==> src/rtl/hazard_detection_unit.sv <==
// Stall/flush controller for load-use, taken-branch and slow-data-memory hazards.
// Define HDU_STALL_COUNT_EN to add saturating stall_cycles/flush_count performance counters.
module hazard_detection_unit #(
  parameter int REG_ADDR_W = 5,
  parameter int MAX_WAIT   = 15,
  parameter int WAIT_W     = 4
`ifdef HDU_STALL_COUNT_EN
  ,
  parameter int CNT_W      = 16
`endif
) (
  input  logic                  clk,
  input  logic                  rst_n,
  input  logic [REG_ADDR_W-1:0] if_id_rs1,
  input  logic [REG_ADDR_W-1:0] if_id_rs2,
  input  logic                  if_id_uses_rs2,
  input  logic [REG_ADDR_W-1:0] id_ex_rd,
  input  logic                  id_ex_memread,
  input  logic                  branch_taken,
  input  logic                  dmem_req,
  input  logic                  dmem_ready,
  output logic                  pc_write,
  output logic                  if_id_write,
  output logic                  if_id_flush,
  output logic                  id_ex_bubble,
  output logic                  ex_mem_hold,
  output logic                  mem_timeout,
  output logic [1:0]            hdu_state
`ifdef HDU_STALL_COUNT_EN
  ,
  output logic [CNT_W-1:0]      stall_cycles,
  output logic [CNT_W-1:0]      flush_count
`endif
);

  typedef enum logic [1:0] {
    RUN      = 2'd0,
    MEM_WAIT = 2'd1,
    ERROR    = 2'd2
  } state_e;

  localparam logic [WAIT_W-1:0] MaxWait = WAIT_W'(MAX_WAIT);

  state_e              state_q, state_d;
  logic [WAIT_W-1:0]   wait_cnt_q, wait_cnt_d;
  logic                timeout_q, timeout_d;
  logic                load_use;

  // x0 is hard-wired zero, so a load targeting it never creates a real dependency.
  assign load_use = id_ex_memread && (id_ex_rd != '0) &&
                    ((id_ex_rd == if_id_rs1) || (if_id_uses_rs2 && (id_ex_rd == if_id_rs2)));

  always_comb begin
    state_d      = state_q;
    wait_cnt_d   = wait_cnt_q;
    timeout_d    = timeout_q;
    pc_write     = 1'b1;
    if_id_write  = 1'b1;
    if_id_flush  = 1'b0;
    id_ex_bubble = 1'b0;
    ex_mem_hold  = 1'b0;
    case (state_q)
      RUN: begin
        if (dmem_req && !dmem_ready) begin
          pc_write    = 1'b0;
          if_id_write = 1'b0;
          ex_mem_hold = 1'b1;
          state_d     = MEM_WAIT;
          wait_cnt_d  = WAIT_W'(1);
        end else if (branch_taken) begin
          if_id_flush  = 1'b1;
          id_ex_bubble = 1'b1;
        end else if (load_use) begin
          pc_write     = 1'b0;
          if_id_write  = 1'b0;
          id_ex_bubble = 1'b1;
        end
      end
      MEM_WAIT: begin
        if (!dmem_ready) begin
          pc_write    = 1'b0;
          if_id_write = 1'b0;
          ex_mem_hold = 1'b1;
          if (wait_cnt_q == MaxWait) begin
            state_d   = ERROR;
            timeout_d = 1'b1;
          end else begin
            wait_cnt_d = wait_cnt_q + WAIT_W'(1);
          end
        end else begin
          // Branch and load-use inputs were held stable while frozen, so resolve them now.
          state_d    = RUN;
          wait_cnt_d = '0;
          if (branch_taken) begin
            if_id_flush  = 1'b1;
            id_ex_bubble = 1'b1;
          end else if (load_use) begin
            pc_write     = 1'b0;
            if_id_write  = 1'b0;
            id_ex_bubble = 1'b1;
          end
        end
      end
      ERROR: begin
        pc_write    = 1'b0;
        if_id_write = 1'b0;
        ex_mem_hold = 1'b1;
        timeout_d   = 1'b1;
      end
      default: begin
        state_d    = RUN;
        wait_cnt_d = '0;
      end
    endcase
    if (!rst_n) begin
      pc_write     = 1'b0;
      if_id_write  = 1'b0;
      if_id_flush  = 1'b1;
      id_ex_bubble = 1'b1;
      ex_mem_hold  = 1'b0;
    end
  end

  always_ff @(posedge clk) begin
    if (!rst_n) begin
      state_q    <= RUN;
      wait_cnt_q <= '0;
      timeout_q  <= 1'b0;
    end else begin
      state_q    <= state_d;
      wait_cnt_q <= wait_cnt_d;
      timeout_q  <= timeout_d;
    end
  end

  assign hdu_state   = state_q;
  assign mem_timeout = rst_n && timeout_q;

`ifdef HDU_STALL_COUNT_EN
  logic [CNT_W-1:0] stall_cycles_q, flush_count_q;

  always_ff @(posedge clk) begin
    if (!rst_n) begin
      stall_cycles_q <= '0;
      flush_count_q  <= '0;
    end else begin
      if (!pc_write && (stall_cycles_q != '1)) stall_cycles_q <= stall_cycles_q + CNT_W'(1);
      if (if_id_flush && (flush_count_q != '1)) flush_count_q <= flush_count_q + CNT_W'(1);
    end
  end

  assign stall_cycles = stall_cycles_q;
  assign flush_count  = flush_count_q;
`endif

endmodule

==> config.mk <==
export PLATFORM = ihp-sg13g2
export DESIGN_NAME = hazard_detection_unit
export DESIGN_NICKNAME = d
export VERILOG_FILES = /design/src/rtl/hazard_detection_unit.sv
export SDC_FILE = /design/constraint.sdc
export NUM_CORES = 1
export LEC_CHECK = 0
export ABC_CLOCK_PERIOD_IN_PS = 1100
export BUFFER_PORTS_ARGS = -buffer_cell sg13g2_buf_2
export CAP_MARGIN = 20
export CORE_AREA = 20 20 83 86
export CTS_CLUSTER_DIAMETER = 40
export DETAILED_ROUTE_END_ITERATION = 10
export DIE_AREA = 0 0 103 106
export PLACE_DENSITY = 0.51
export SYNTH_ARGS = -nofsm -noshare
export SYNTH_HDL_FRONTEND = slang
export SYNTH_SLANG_ARGS = --single-unit
==> constraint.sdc <==
create_clock -name clk -period 1.1 [get_ports clk]
set_clock_uncertainty 0.15 [all_clocks]
set_input_delay 0.22 -clock clk [delete_from_list [all_inputs] [get_ports clk]]
set_output_delay 0.22 -clock clk [all_outputs]
set_load 0.01 [all_outputs]
==> results of run 1 <==
==> per-layer routing <==
metal	part of all wire, %	vias to the layer above	track usage [%]	wire length, um
Metal1	-	333	-	-
Metal2	44	251	7.494	1122
Metal3	54	8	6.353	1377
Metal4	1.1	0	0	28
Metal5	0	-	0	0
==> layout make-up <==
| type | count | area, um^2 | share of cell area (%) |
|---|---|---|---|
| Multi-Input combinational cell | 56 | 616.9 | 39.35 |
| Timing Repair Buffer | 40 | 489.9 | 31.25 |
| Sequential cell | 7 | 348.4 | 22.22 |
| Tie cell | 7 | 50.80 | 3.241 |
| Inverter | 5 | 29.03 | 1.852 |
| Clock buffer | 3 | 27.22 | 1.736 |
| Clock inverter | 1 | 5.443 | 0.3472 |
==> placed cells by master (no fill, tap or decap), types with 3 or more instances in the layout <==
master / count
sg13g2_xor2_1: 9
sg13g2_inv_1: 5
sg13g2_tiehi: 7
sg13g2_buf_1: 10
sg13g2_o21ai_1: 6
sg13g2_a21oi_1: 3
sg13g2_nand2_1: 6
sg13g2_buf_2: 26
sg13g2_and2_1: 3
sg13g2_buf_8: 5
sg13g2_nor2_2: 3
sg13g2_nand3_1: 3
sg13g2_dfrbpq_2: 3
sg13g2_nand2b_1: 4
sg13g2_dfrbpq_1: 4
==> kinds of logic after synthesis <==
| kind of cell | synth area share (%) |
|---|---|
| buffers and inverters | 3.690 |
| other | 0.7380 |
| and+or+nand+nor | 29.89 |
| DFF | 34.87 |
| AOI/OAI and AO/OA | 16.05 |
| xor gates and xnor gates | 14.76 |
==> flip-flops by register name, summed over array words and instances, names as in the netlist <==
signal / flops
wait_cnt_q: 4
hdu_state: 2
timeout_q: 1
==> Yosys cell counts <==
| cell type | n | share of area (%) |
|---|---|---|
| sg13g2_xnor2_1 | 1 | 1.5 |
| sg13g2_a21oi_1 | 4 | 3.7 |
| sg13g2_a21o_1 | 1 | 1.3 |
| sg13g2_dfrbpq_1 | 7 | 35 |
| sg13g2_nand2_1 | 6 | 4.4 |
| sg13g2_inv_2 | 1 | 0.74 |
| sg13g2_nor3_1 | 2 | 1.8 |
| sg13g2_buf_1 | 1 | 0.74 |
| sg13g2_a21o_2 | 1 | 1.5 |
| sg13g2_and3_1 | 2 | 2.6 |
| sg13g2_and3_2 | 1 | 1.3 |
| sg13g2_tiehi | 1 | 0.74 |
| sg13g2_o21ai_1 | 6 | 5.5 |
| sg13g2_nor2b_1 | 1 | 0.92 |
| sg13g2_nor4_2 | 1 | 2.2 |
| sg13g2_or2_1 | 2 | 1.8 |
| sg13g2_xor2_1 | 9 | 13 |
| sg13g2_nor2_1 | 4 | 3.0 |
| sg13g2_nand3_1 | 3 | 2.8 |
| sg13g2_a221oi_1 | 2 | 3.0 |
| sg13g2_nor2_2 | 1 | 1.1 |
| sg13g2_or4_1 | 1 | 1.5 |
| sg13g2_inv_1 | 4 | 2.2 |
| sg13g2_and2_1 | 3 | 2.8 |
| sg13g2_nand2b_1 | 4 | 3.7 |
| sg13g2_a22oi_1 | 1 | 1.1 |
==> through the flow <==
stage               hold slack [ps]  util [%]
floorplan                     126.4         -
global placement              150.6     36.11
detailed placement            146.2     36.11
CTS                           116.0     39.76
global route                  122.2     41.54
finish                        122.4     41.54
==> where the power goes <==
group,switching [mW],total (mW),internal [mW]
Combinational,0.0580,0.143,0.0848
Sequential,0.00200,0.353,0.351
Clock,0.0604,0.117,0.0566
Total,0.120,0.613,0.492
==> worst max-delay path by stage <==
stage	start	end	slack (ps)	depth (start not counted)
2_1_floorplan	id_ex_rd[1]	pc_write	-120	6
3_3_place_gp	id_ex_rd[1]	pc_write	-250	7
3_5_place_dp	id_ex_rd[1]	pc_write	-260	7
4_1_cts	id_ex_rd[0]	pc_write	-240	7
5_1_grt	if_id_rs2[2]	if_id_write	-270	7
6_report	if_id_rs2[2]	pc_write	-220	7
==> critical path, cell delays in order <==
cell and delay, ps:
sg13g2_buf_8 60, sg13g2_xor2_1 110, sg13g2_nor4_2 140, sg13g2_a22oi_1 100, sg13g2_o21ai_1 140, sg13g2_a21oi_2 90
sg13g2_buf_2 100
==> repair_timing <==
| item | in CTS | in global routing |
|---|---|---|
| setup endpoints to repair | 5 | 6 |
| setup buffers | 1 | 0 |
| pin swaps | 10 | 10 |
| resized for setup | 10 | 5 |
==> results.cfg, run 1 <==
[worst_hold_path]
worst_hold_startpoint = rst_n
worst_hold_path_type = input port to register
hold_path_endpoint = wait_cnt_q[1]
holdPathStages = 3

[worst_setup_path]
worstReg2RegStart = wait_cnt_q[1]
worst-r2r-setup-slack_ps = 90
cp.arrival_ps = 950
worstSetupPathType = input port to output port
crit_path_max_fanout = 2
kind_of_end_point_of_the_critical_path = output port
required_ps = 730
start_kind = input port
reg2regPathDepth = 4
critical_path.reg2reg.endpoint = hdu_state[1]

[global_route]
number_of_global_route_vias_before_repair = 643
grt_remaining_overflow = 0
wire_length_of_the_first_global_routing_pass_um = 3924
grt_start_max_net_pins = 8
grt_antenna_before_repair = 0
grt.total_usage_pct = 3.429

[sta]
worst_slack_ps = -215.9
max_clock_freq_mhz = 760.0
fanout_violations = 0
layout_worst_path_cycle_share_pct = 119.6
total_negative_slack_for_setup_checks_ps = -723.8
period_minus_slack_ps = 1316
slew-limit-headroom_pct = 94.78
rsz0062_at_grt = yes
final_max_slew_viol_count = 0
fin_hold_viols = 0
tightestPinTransition_ps = 130.9
setup_viol = 5

[cells_and_area]
final.fill_count = 251
layout-drive-gt1-share_pct = 37.82
post-route-cell-area_mm2 = 0.001568
fin_cells = 119
syn_to_final_growth_pct = 59.41
num_antenna_cells = 0
finalNetCount = 142

[status]
status = finished with violations
violations_in_the_final_reports = setup timing

[flow_run]
cap_violations = 0

[die]
die_height_um = 106
floorplan.rows = 16
initial_core_util_pct = 26.06
io-pin-count = 30
width_of_the_chip_um = 103
core_area_mm2 = 0.003774
total_number_of_tap_cells = 0
design.die.area_mm2 = 0.01092

[route]
route.detailed.wl_per_inst_um = 21.24
detail_route.drc_violations = 0
dr_total_vias = 592
drt-total-wl_um = 2528
drt_first_pass_iters = 4
drt-vias-per-instance = 4.975
drtAntennaViolNets = 0
drt_iter0_drc = 7

[clock_network]
clk_path_buf_depth = 2
worst_setup_hold_path_clk_slew_ps = 50
hold_buffers = 0
numCtsBuffers = 3
cts_tree = done
clk-insertion-delay-late_ps = 150
htreeDepth = 1
clock_sink_count = 7
cts-root-buf = sg13g2_buf_2

[place]
placed_cells = 114
io_buffers = 29
place_hpwl_um = 2116
detailedPlace.worstSlack_ps = -262.8
routabilityCongestion = 0.5874
post_dp_cell_area_mm2 = 0.001363

[yosys]
synth_seq_area_share_pct = 34.87
netlist_instances = 70
synth_area_um2 = 983.4
postSynthRegisterBits = 7
synth.avg_cell_area_um2 = 14.05
synthesis.yosys.warnings = 1
post_synth_num_cell_types = 26

[power_and_ir_drop]
power.leakage_nw = 146.7
total_power_mw = 0.6125
peakVddDrop_mv = 2.111
cellPowerDensity_mw_per_mm2 = 390.7
Note: power is estimated with default switching activity, not from simulation.
==> inputs of run 2 (changes only) <==
- CELL_PAD_IN_SITES_DETAIL_PLACEMENT: not set -> 0
- CELL_PAD_IN_SITES_GLOBAL_PLACEMENT: not set -> 2
- CORE_AREA: 20 20 83 86 -> not set
- CORE_MARGIN: not set -> 20
- CORE_UTILIZATION: not set -> 24
- DIE_AREA: 0 0 103 106 -> not set
- PLACE_DENSITY: 0.51 -> 0.77
==> run 2 against run 1 <==
  * The flow still finishes with violations (setup timing)
  * Critical endpoint unchanged
  * Flip-flop and latch count stayed put
  * Die area is 0.92% lower
  * Count of clock-buffer cells in the layout is the same
  * Largest cell class unchanged
  * Sequential share of layout area grew 0.79 points
  * Critical path depth stayed put
  * Highest routed layer unchanged
  * Sequential power hardly changed
  * Via count rose by 1.4%
  * Worst setup slack got worse by 11 ps
  * Final cell count increased by 2.5%
  * First-iteration DRC count is 29% higher
  * Maximum frequency down 0.84%
==> results.cfg, run 2 (same netlist as run 1, synthesis figures left out) <==
[power_and_ir_drop]
total_power_mw = 0.6028
peakVddDrop_mv = 3.296
power.leakage_nw = 150.1
cellPowerDensity_mw_per_mm2 = 400.3

[cells_and_area]
finalNetCount = 145
flip_flop_count_of_the_largest_register_all_copies_and_words_added = 4
syn_to_final_growth_pct = 53.14
regMostFlops = wait_cnt_q
final_common_cell = sg13g2_buf_2
layout-drive-gt1-share_pct = 35.25
num_antenna_cells = 0
layout.core_utilization_pct = 39.00
mostFrequentLayoutCells = 29 x sg13g2_buf_2, 14 x sg13g2_buf_1, 9 x sg13g2_xor2_1, 7 x sg13g2_tiehi

[sta]
slew-limit-headroom_pct = 94.78
tightestPinTransition_ps = 130.9
fanout_violations = 0
fin_hold_viols = 0
rsz0062_at_grt = yes
worst_slack_ps = -227.0
layout_worst_path_cycle_share_pct = 120.6
setup_viol = 5
period_minus_slack_ps = 1327
final_max_slew_viol_count = 0
max_clock_freq_mhz = 753.6
finalHoldWorstSlack_ps = 142.6

[worst_setup_path]
crit_family = compound AO/OA/AOI/OAI gates
max_stage_delay_ps = 160
worstSetupPathType = input port to output port
crit_path_max_fanout = 2
crit_path_cell_trace = buf_2, xor2_1, nor4_2, a22oi_1, o21ai_1, a21oi_2, buf_2
required_ps = 730
kind_of_end_point_of_the_critical_path = output port
crit_path_start = if_id_rs2[2]
worstReg2RegStart = wait_cnt_q[1]
cp.arrival_ps = 960
start_kind = input port
critical_path_buf_inv_count = 2
critical-path-top-cell-by-count = sg13g2_buf_2
critPathSlowestCell = sg13g2_nor4_2

[clock_network]
clock_sink_count = 7
cts-root-buf = sg13g2_buf_2
htreeDepth = 1
cts_tree = done
clk-insertion-delay-late_ps = 150
worst_setup_hold_path_clk_slew_ps = 50
numCtsBuffers = 3
clk_path_buf_depth = 2

[place]
place_hpwl_um = 2148
routabilityCongestion = 0.5935
io_buffers = 29

[route]
drt-vias-per-instance = 4.918
dr_total_vias = 600
routedLengthmetal2_um = 1248
drt-total-wl_um = 2543
drt_iter0_drc = 9
drt_first_pass_iters = 4
drtAntennaViolNets = 0
route.detailed.wl_per_inst_um = 20.84
detail_route.drc_violations = 0
dr_wl_metal4_um = 26
dr_wl_metal3_um = 1268

[worst_hold_path]
worst_hold_path_type = input port to register
worst_hold_startpoint = rst_n

[status]
status = finished with violations
violations_in_the_final_reports = setup timing

[die]
io-pin-count = 30
total_number_of_tap_cells = 0
die_height_um = 104.0
core_area_mm2 = 0.003861
initial_core_util_pct = 25.47
width_of_the_chip_um = 104.0
floorplan.rows = 16
design.die.area_mm2 = 0.01082

[global_route]
grt_remaining_overflow = 0
number_of_global_route_vias_before_repair = 675
grt.total_usage_pct = 3.439
grt_start_max_net_pins = 8
grt_antenna_before_repair = 0
wire_length_of_the_first_global_routing_pass_um = 3952

[flow_run]
cap_violations = 0
run 2: changes by cell type in the layout (fill, tap and decap cells not counted), sizes merged:
cell	previous run	this run
buf	43	46
run 2: final timing paths:
check / slack (ps) / cells after the start / end
max: -230 / 7 / pc_write
min: 140 / 3 / wait_cnt_q[2]
max reg2reg: 80 / 4 / hdu_state[1]
min reg2reg: 160 / 2 / wait_cnt_q[2]
run 2: area by class of cell:
class / count / area, um^2
Fill cell: 273 / 2355
Multi-Input combinational cell: 56 / 616.9
Timing Repair Buffer: 43 / 430.0
Sequential cell: 7 / 346.6
Tie cell: 7 / 50.80
Inverter: 5 / 29.03
Clock buffer: 3 / 27.22
Clock inverter: 1 / 5.443
run 2: stage by stage:
stage	cell area (um^2)	setup TNS (ps)	worst slack [ps]	std cells
detailed placement	1377	-897.7	-266.8	116
global placement	1377	-870.4	-257.3	116
finish	1506	-818.5	-227.0	122
CTS	1497	-894.6	-251.1	121
global route	1506	-1107	-276.3	122
floorplan	1036	-164.8	-122.0	76
run 2: worst reg2reg max path, stage by stage (launching register included):
cell	delay (ps)
sg13g2_dfrbpq_2	210
sg13g2_and3_2	170
sg13g2_nand2_1	100
sg13g2_o21ai_1	160
sg13g2_and2_1	120
run 2: report_power, final:
| group | total, mW | switching, mW | internal [mW] |
|---|---|---|---|
| registers | 0.353 | 0.00217 | 0.351 |
| clock network | 0.118 | 0.0616 | 0.0566 |
| logic | 0.132 | 0.0587 | 0.0731 |
run 2: layer usage:
metal | global-route usage [%] | part of all wire (%) | vias to the layer above
Metal5 | 0 | 0 | -
Metal1 | - | - | 342
Metal4 | 0 | 1.0 | 0
Metal3 | 6.122 | 50 | 6
Metal2 | 7.832 | 49 | 252
run 2: timing repair:
item / in CTS / in global routing
hold buffers: 0 / 0
setup buffers: 1 / 1
gates cloned: 0 / 0
pin swaps: 8 / 4
gates resized for setup: 7 / 1
endpoints found under the setup margin: 5 / 6
==> inputs of run 3 (changes only) <==
- CAP_MARGIN: 20 -> not set
- GPL_TIMING_DRIVEN: not set -> 0
==> run 3 against run 2 <==
  * The run still ends with setup timing unresolved
  * Flip-flop and latch count unchanged
  * Hold slack worse by 67 ps
  * Global-route usage down 0.12 points
  * Routed wire length up 0.24%
  * Via count fell by 3.3%
  * Worst setup slack got worse by 48 ps
==> results.cfg, run 3 (same netlist as run 1, synthesis figures left out) <==
[cells_and_area]
flip_flop_count_of_the_largest_register_all_copies_and_words_added = 4
layout-drive-gt1-share_pct = 39.32
syn_to_final_growth_pct = 54.06
final-seq-area_um2 = 346.6
finalNetCount = 140
layout.core_utilization_pct = 39.24
regMostFlops = wait_cnt_q
num_antenna_cells = 0
final_common_cell = sg13g2_buf_2
multiInputGateArea_um2 = 624.2
final.fill_count = 264
mostFrequentLayoutCells = 29 x sg13g2_buf_2, 9 x sg13g2_xor2_1, 8 x sg13g2_buf_1, 7 x sg13g2_tiehi, 6 x sg13g2_o21ai_1

[global_route]
global_route.usage.metal4_pct = 0
gr-max-usage-layer = Metal2
globalRoutemetal2Util_pct = 7.240
grt_remaining_overflow = 0
grt.total_usage_pct = 3.323
wire_length_of_the_first_global_routing_pass_um = 3837
grt_start_max_net_pins = 9
grt_antenna_before_repair = 0
globalRoutemetal3Util_pct = 6.155
number_of_global_route_vias_before_repair = 635

[route]
drt_iter0_drc = 20
drt_first_pass_iters = 4
routedLengthmetal2_um = 1249
route.detailed.wl_per_inst_um = 21.79
drtAntennaViolNets = 0
drt-total-wl_um = 2549
dr_total_vias = 580
drt-vias-per-instance = 4.957
dr_wl_metal4_um = 24
detail_route.drc_violations = 0
dr_wl_metal3_um = 1276

[flow_run]
cap_violations = 0

[clock_network]
clk_path_buf_depth = 2
cts-root-buf = sg13g2_buf_2
numCtsBuffers = 3
worst_setup_hold_path_clk_slew_ps = 40
hold_buffers = 0
htreeDepth = 1
cts_tree = done
clk-insertion-delay-late_ps = 150
clock_sink_count = 7

[sta]
fin_hold_viols = 0
period_minus_slack_ps = 1375
rsz0062_at_grt = yes
worst_slack_ps = -275.4
tightestPinTransition_ps = 157.2
setup_viol = 5
layout_worst_path_cycle_share_pct = 125.0
final_max_slew_viol_count = 0
slew-limit-headroom_pct = 93.73
fanout_violations = 0
total_negative_slack_for_setup_checks_ps = -950.7
max_clock_freq_mhz = 727.0

[worst_setup_path]
start_kind = input port
critPathSlowestCell = sg13g2_or4_1
critical_path.reg2reg.endpoint = hdu_state[1]
endpoint = pc_write
cp.arrival_ps = 1010
critical_path_buf_inv_count = 3
worst-r2r-setup-slack_ps = 70
critical-path-top-cell-by-count = sg13g2_o21ai_1
max_stage_delay_ps = 200
timing.critical_path.depth = 8
crit_path_max_fanout = 3
crit_path_start = id_ex_rd[3]
worstSetupPathType = input port to output port
crit_path_cell_trace = buf_16, or4_1, o21ai_1, nand2b_1, o21ai_1, a21oi_2, buf_2, buf_8
worstReg2RegStart = wait_cnt_q[0]
reg2regPathDepth = 4
crit_family = simple AND/OR/NAND/NOR gates
required_ps = 730
kind_of_end_point_of_the_critical_path = output port

[status]
status = finished with violations
violations_in_the_final_reports = setup timing

[power_and_ir_drop]
p_seq_share_pct = 58.4
peakVddDrop_mv = 2.786
clkPwrFrac_pct = 19.5
switching_share_pct = 20.00
sw_pwr_mw = 0.1216
combinational_share_of_power_pct = 22.1
cellPowerDensity_mw_per_mm2 = 401.1
power.leakage_nw = 153.3
p_int_mw = 0.4860

[die]
design.die.area_mm2 = 0.01082
core_area_mm2 = 0.003861
total_number_of_tap_cells = 0
initial_core_util_pct = 25.47
io-pin-count = 30
floorplan.rows = 16
width_of_the_chip_um = 104.0
die_height_um = 104.0

[place]
io_buffers = 29
routabilityCongestion = 0.5658
place_hpwl_um = 2012
detailedPlace.worstSlack_ps = -328.4

[worst_hold_path]
worst_hold_path_type = input port to register
-- run 3: changes by cell type in the layout (fill, tap and decap cells not counted), sizes merged --
cell / change
buf: -5
-- run 3: layout make-up --
| type | count | share of cell area (%) |
|---|---|---|
| Buffer | 1 | 0.5988 |
| Clock buffer | 3 | 1.796 |
| Clock inverter | 1 | 0.3593 |
| Inverter | 5 | 1.916 |
| Multi-Input combinational cell | 56 | 41.20 |
| Sequential cell | 7 | 22.87 |
| Tie cell | 7 | 3.353 |
| Timing Repair Buffer | 37 | 27.90 |
-- run 3: what timing repair did --
action | CTS | global route
setup buffers | 6 | 1
gates resized for setup | 8 | 4
endpoints found under the setup margin | 5 | 8
pin swaps | 8 | 7
-- run 3: power groups by stage --
stage                     clock [mW]  combinational [mW]  sequential [mW]
after floorplan                    0              0.0538            0.359
after global placement             0               0.104            0.360
after detailed placement           0               0.106            0.360
after CTS                      0.124               0.130            0.354
after global routing           0.136               0.147            0.354
final                          0.118               0.134            0.355
-- run 3: worst reg2reg max path, stage by stage, from the launching register on --
cell	delay, ps
sg13g2_dfrbpq_2	220
sg13g2_and3_2	180
sg13g2_nand2_2	90
sg13g2_o21ai_1	150
sg13g2_and2_1	120
-- run 3: per-stage QoR --
step           hold slack (ps)  instances  total power [mW]  area [um^2]
2_1_floorplan            126.4         76            0.4129         1036
3_3_place_gp             144.0        105            0.4650         1299
3_5_place_dp             144.1        106            0.4659         1306
4_1_cts                  72.62        116            0.6069         1477
5_1_grt                  59.63        117            0.6365         1515
6_report                 75.33        117            0.6077         1515
-- run 3: worst min-delay path by stage --
stage	from	end	slack, ps	depth (start not counted)
after global routing	rst_n	hdu_state[0]	60	2
final	rst_n	hdu_state[0]	80	2
after global placement	wait_cnt_q[2]	wait_cnt_q[2]	140	2
after CTS	rst_n	hdu_state[0]	70	2
after detailed placement	wait_cnt_q[2]	wait_cnt_q[2]	140	2
after floorplan	wait_cnt_q[2]	wait_cnt_q[2]	130	2
-- run 3: layer usage --
metal / vias up / share of wire (%)
Metal1: 330 / -
Metal2: 248 / 49
Metal3: 2 / 50
Metal4: 0 / 0.94
Metal5: - / 0
